### src/rtl/score_keeper.sv
// Pong score sequencer: counts rally points, sequences IDLE/SERVE/PLAY/OVER
// and drives lamp masks, ball enable and serve direction for the pong datapath.
module score_keeper #(
  parameter int unsigned WIN_POINTS   = 5,
  parameter int unsigned SERVE_FRAMES = 60
) (
  input  logic       clk,
  input  logic       rst,
  input  logic       start,
  input  logic       frame_tick,
  input  logic       p1_score,
  input  logic       p2_score,
  output logic [2:0] p1_points,
  output logic [2:0] p2_points,
  output logic [4:0] p1_mask,
  output logic [4:0] p2_mask,
  output logic       ball_enable,
  output logic       serve_dir,
  output logic       game_over,
  output logic       winner
);

  typedef enum logic [1:0] {
    S_IDLE  = 2'd0,
    S_SERVE = 2'd1,
    S_PLAY  = 2'd2,
    S_OVER  = 2'd3
  } state_e;

  localparam logic [2:0] WIN        = 3'(WIN_POINTS);
  localparam logic [7:0] SERVE_LAST = 8'(SERVE_FRAMES - 1);

  state_e     state_q, state_d;
  logic [7:0] cnt_q, cnt_d;
  logic [2:0] p1_q, p1_d;
  logic [2:0] p2_q, p2_d;
  logic       dir_q, dir_d;
  logic       winner_q, winner_d;

  always_comb begin
    state_d  = state_q;
    cnt_d    = cnt_q;
    p1_d     = p1_q;
    p2_d     = p2_q;
    dir_d    = dir_q;
    winner_d = winner_q;
    unique case (state_q)
      S_IDLE: begin
        if (start) begin
          state_d = S_SERVE;
          cnt_d   = '0;
          p1_d    = '0;
          p2_d    = '0;
        end
      end
      S_SERVE: begin
        if (frame_tick) begin
          if (cnt_q == SERVE_LAST) begin
            state_d = S_PLAY;
            cnt_d   = '0;
          end else begin
            cnt_d = cnt_q + 8'd1;
          end
        end
      end
      S_PLAY: begin
        // Simultaneous pulses are a tie and are dropped; points saturate at WIN.
        if (p1_score && !p2_score) begin
          p1_d  = (p1_q < WIN) ? p1_q + 3'd1 : p1_q;
          dir_d = 1'b1;
          if (p1_d == WIN) begin
            state_d  = S_OVER;
            winner_d = 1'b0;
          end else begin
            state_d = S_SERVE;
          end
        end else if (p2_score && !p1_score) begin
          p2_d  = (p2_q < WIN) ? p2_q + 3'd1 : p2_q;
          dir_d = 1'b0;
          if (p2_d == WIN) begin
            state_d  = S_OVER;
            winner_d = 1'b1;
          end else begin
            state_d = S_SERVE;
          end
        end
      end
      S_OVER: begin
        if (start) begin
          state_d  = S_SERVE;
          cnt_d    = '0;
          p1_d     = '0;
          p2_d     = '0;
          dir_d    = 1'b0;
          winner_d = 1'b0;
        end
      end
      default: state_d = S_IDLE;
    endcase
  end

  always_ff @(posedge clk) begin
    if (rst) begin
      state_q  <= S_IDLE;
      cnt_q    <= '0;
      p1_q     <= '0;
      p2_q     <= '0;
      dir_q    <= 1'b0;
      winner_q <= 1'b0;
    end else begin
      state_q  <= state_d;
      cnt_q    <= cnt_d;
      p1_q     <= p1_d;
      p2_q     <= p2_d;
      dir_q    <= dir_d;
      winner_q <= winner_d;
    end
  end

  always_comb begin
    p1_mask = '0;
    p2_mask = '0;
    for (int unsigned i = 0; i < 5; i++) begin
      if (i < WIN_POINTS) begin
        p1_mask[i] = ({29'd0, p1_q} > i);
        p2_mask[i] = ({29'd0, p2_q} > i);
      end
    end
  end

  assign p1_points   = p1_q;
  assign p2_points   = p2_q;
  assign ball_enable = (state_q == S_PLAY);
  assign game_over   = (state_q == S_OVER);
  assign serve_dir   = dir_q;
  assign winner      = winner_q;

endmodule

### config.mk
export PLATFORM = ihp-sg13g2
export DESIGN_NAME = score_keeper
export DESIGN_NICKNAME = d
export VERILOG_FILES = /design/src/rtl/score_keeper.sv
export SDC_FILE = /design/constraint.sdc
export NUM_CORES = 1
export LEC_CHECK = 0
export BUFFER_PORTS_ARGS = -buffer_cell sg13g2_buf_2
export CAP_MARGIN = 20
export CORE_MARGIN = 24
export CORE_UTILIZATION = 45
export CTS_CLUSTER_SIZE = 5
export DETAILED_ROUTE_END_ITERATION = 8
export GPL_TIMING_DRIVEN = 0
export PLACE_DENSITY_LB_ADDON = 0.08
export RECOVER_POWER = 100
export SLEW_MARGIN = 20
export SYNTH_ARGS = -nofsm -noshare
export SYNTH_HDL_FRONTEND = slang
export SYNTH_SLANG_ARGS = --single-unit
### constraint.sdc
create_clock -name clk -period 1.1 [get_ports clk]
set_input_delay 0.11 -clock clk [delete_from_list [all_inputs] [get_ports clk]]
set_output_delay 0.11 -clock clk [all_outputs]
set_load 0.005 [all_outputs]
==> metrics.md <==
| Metric | Value |
|---|---|
| Crit path capture type | `flop` |
| # IOs | `26` |
| Synth Instances | `158` |
| Final Hold Vio Count | `0` |
| WHS Path Cells | `3` |
| Antenna-violating nets left | `0` |
| CTS buffer count | `5` |
| Die area | `0.0144 mm²` |
| Crit. Startpoint | `state_q[1]` |
| Later-pin clock latency in the skew report | `0.19 ns` |
| Final worst path period need | `1.07 ns` |
| Worst path depth | `6` |
| Fmax | `938 MHz` |
| Initial DRC Count | `119` |
| Row cnt | `18` |
| Setup CP Type | `reg2reg` |
| Critical Path AT | `1.12 ns` |
| Core area | `0.00487 mm²` |
| Worst EP required | `1.15 ns` |
| Worst R2R Path Depth | `6` |
| Grt total ovfl | `0` |
| Leak Pwr | `135 nW` |
| H-tree levels | `2` |
| FF+latch count, synth | `18` |
| Slowest CP cell | `mux2_2` |
| Root Driver | `buf_4` |
| Hold Slack | `0.175 ns` |
| Synth Warn # | `1` |
| Initial cell density of the core | `0.479` |
| Crit-path cells | `buf_8, inv_2, buf_2, mux2_2, a21o_1, a221oi_1` |
| Sequential fraction of the synthesis area | `0.379` |
| Critical R2R Launch | `state_q[1]` |
| Final nets | `225` |
| Drt pass-1 iters | `4` |
| RePlAce Congestion | `0.535` |
| Vias | `1352` |
| Share of cells above drive strength 1 | `0.132` |
| CP max stage delay | `0.23 ns` |
| Power Dens Cells | `485 mW/mm²` |
| Startpoint type of the worst setup path | `flop` |
| Synth unique cells | `33` |
| # Taps | `0` |
| Crit path max fanout | `8` |
| Count of final max-slew check failures | `0` |
| Worst Path Buf+Inv | `3` |
| Die span in y | `120 µm` |
| Max Clock Skew | `0.00657 ns` |
| Measured slew at the worst slew-check pin | `0.218 ns` |
| CTS tree | `done` |
| P&R area growth vs syn | `22.7%` |
| Syn_area_per_cell | `14.7 µm²` |
| Final wirelength | `5000 µm` |
| Crit share post-route | `0.969` |
| Vias per std cell | `6.17` |
| Max-fanout violation count | `0` |
| Clock Tree Buf Depth | `2` |
| Finished Core Util | `0.588` |
| Fillers | `288` |
| Vias in the first global route | `1303` |
| Cell family with most CP delay | `buffers and inverters` |
| Worst Hold Launch | `rst` |
| Max Cap Viol | `0` |
| First-pass GRT wire length | `7870 µm` |
| VDD IR max | `8960 µV` |
| Cell area after synthesis | `0.00233 mm²` |
| # clock sinks | `18` |
| Antenna cells | `0` |
| Slew headroom | `0.913` |
| Setup TNS | `0 ns` |
| Post-CTS Hold Buffers | `0` |
| Min-delay worst type | `in2reg` |
| # setup viols final | `0` |
| CTS clk-pin slew, worst paths | `0.04 ns` |
| Port buffer count | `25` |
| Post-DR wirelength/cell | `22.8 µm` |
| Top FF cell, synth | `dfrbpq_1` |
| Outcome | `finished clean` |
| Largest net degree at the start of global routing | `9` |
| All-Layer GR Usage | `0.0495` |
| Initial antenna violation count | `0` |
| # DRC | `0` |
| DP HPWL | `3860 µm` |
| Die width | `120 µm` |
path summary, 6_finish.rpt:
check	to	slack [ns]
max	cnt_q[2]	0.03
max reg2reg	cnt_q[2]	0.03
min	serve_dir	0.17
min reg2reg	serve_dir	0.33
metal layers:
layer   share of wire  up-vias  GRT usage  wire [µm]
Metal3           0.48       48     0.0825       2380
Metal2           0.48      611      0.120       2400
Metal5         0.0072        -          0         36
Metal4          0.038        7          0        189
Metal1              -      686          -          -
through the flow:
stage                     power, mW  cell area (µm²)  setup slack [ns]  std cells
after floorplan                1.02             2450            0.0953        175
after global placement         1.05             2680            0.0239        200
after detailed placement       1.06             2740            -0.156        208
after CTS                      1.40             2870           0.00508        217
after global routing           1.44             2860          -0.00124        219
final                          1.39             2860            0.0338        219
cells in the final DEF (no fill, tap or decap), types with 2 or more instances in the layout:
| cell type | Yosys | final |
|---|---|---|
| nor2_1 | 8 | 8 |
| nor4_2 | 0 | 2 |
| mux2_1 | 4 | 4 |
| inv_1 | 10 | 12 |
| buf_8 | 1 | 4 |
| tiehi | 1 | 18 |
| nand3_1 | 6 | 6 |
| nor4_1 | 6 | 4 |
| and2_1 | 7 | 7 |
| nor2b_1 | 6 | 6 |
| nand2_1 | 9 | 9 |
| buf_1 | 3 | 31 |
| nand4_1 | 2 | 2 |
| a21oi_1 | 12 | 12 |
| nand2b_1 | 9 | 9 |
| nand3b_1 | 2 | 2 |
| buf_2 | 1 | 8 |
| dfrbpq_1 | 18 | 17 |
| o21ai_1 | 14 | 14 |
| a21o_1 | 8 | 8 |
| or3_1 | 2 | 2 |
| and3_1 | 2 | 2 |
| a221oi_1 | 8 | 8 |
| a22oi_1 | 3 | 3 |
| mux2_2 | 3 | 3 |
| or2_1 | 4 | 4 |
| buf_4 | 1 | 6 |
repair_timing:
| action | CTS | global route |
|---|---|---|
| gates resized for setup | 7 | 6 |
| setup buffers | 2 | 3 |
| pin swaps | 2 | 6 |
| setup endpoints to repair | 8 | 9 |
worst min-delay path, stage by stage:
cell and delay (ns):
buf_2 0.06, buf_1 0.11, a21oi_1 0.05
synthesized netlist by cell type (2+ instances only):
| library cell | number | area, µm² |
|---|---|---|
| buf_1 | 3 | 21.8 |
| nand3b_1 | 2 | 25.4 |
| a21oi_1 | 12 | 109 |
| nand4_1 | 2 | 21.8 |
| mux2_1 | 4 | 72.6 |
| o21ai_1 | 14 | 127 |
| inv_1 | 10 | 54.4 |
| and2_1 | 7 | 63.5 |
| a21o_1 | 8 | 102 |
| or2_1 | 4 | 36.3 |
| or3_1 | 2 | 25.4 |
| nor2b_1 | 6 | 54.4 |
| mux2_2 | 3 | 59.9 |
| nand2b_1 | 9 | 81.6 |
| nand3_1 | 6 | 54.4 |
| a221oi_1 | 8 | 116 |
| nor2_1 | 8 | 58.1 |
| a22oi_1 | 3 | 32.5 |
| dfrbpq_1 | 18 | 882 |
| nor3_1 | 2 | 18.1 |
| nor4_1 | 6 | 65.3 |
| and3_1 | 2 | 25.4 |
| nand2_1 | 9 | 65.3 |
cells by family after synthesis:
group	synth area share
AND/OR/NAND/NOR	0.271
AO/OA/AOI/OAI	0.209
buffers and inverters	0.0755
multiplexers	0.0569
flip-flops	0.379
XOR/XNOR	0.00623
other	0.00312
where the power goes:
group	internal [mW]	switching, mW
Sequential	0.897	0.0100
Combinational	0.0626	0.0815
Clock	0.173	0.163
cell type report:
class	instances	area (µm²)	area share
Sequential cell	18	884	0.309
Inverter	11	61.7	0.0216
Multi-Input combinational cell	121	1290	0.452
Tie cell	18	131	0.0457
Clock buffer	5	72.6	0.0254
Timing Repair Buffer	38	323	0.113
Clock inverter	2	10.9	0.00381
Buffer	6	83.5	0.0292
registers in the layout, indices dropped and copies added (netlist names):
signal     count
state_q        2
serve_dir      1
winner         1
p2_points      3
p1_points      3
cnt_q          8
(Power assumes the default switching activity.)
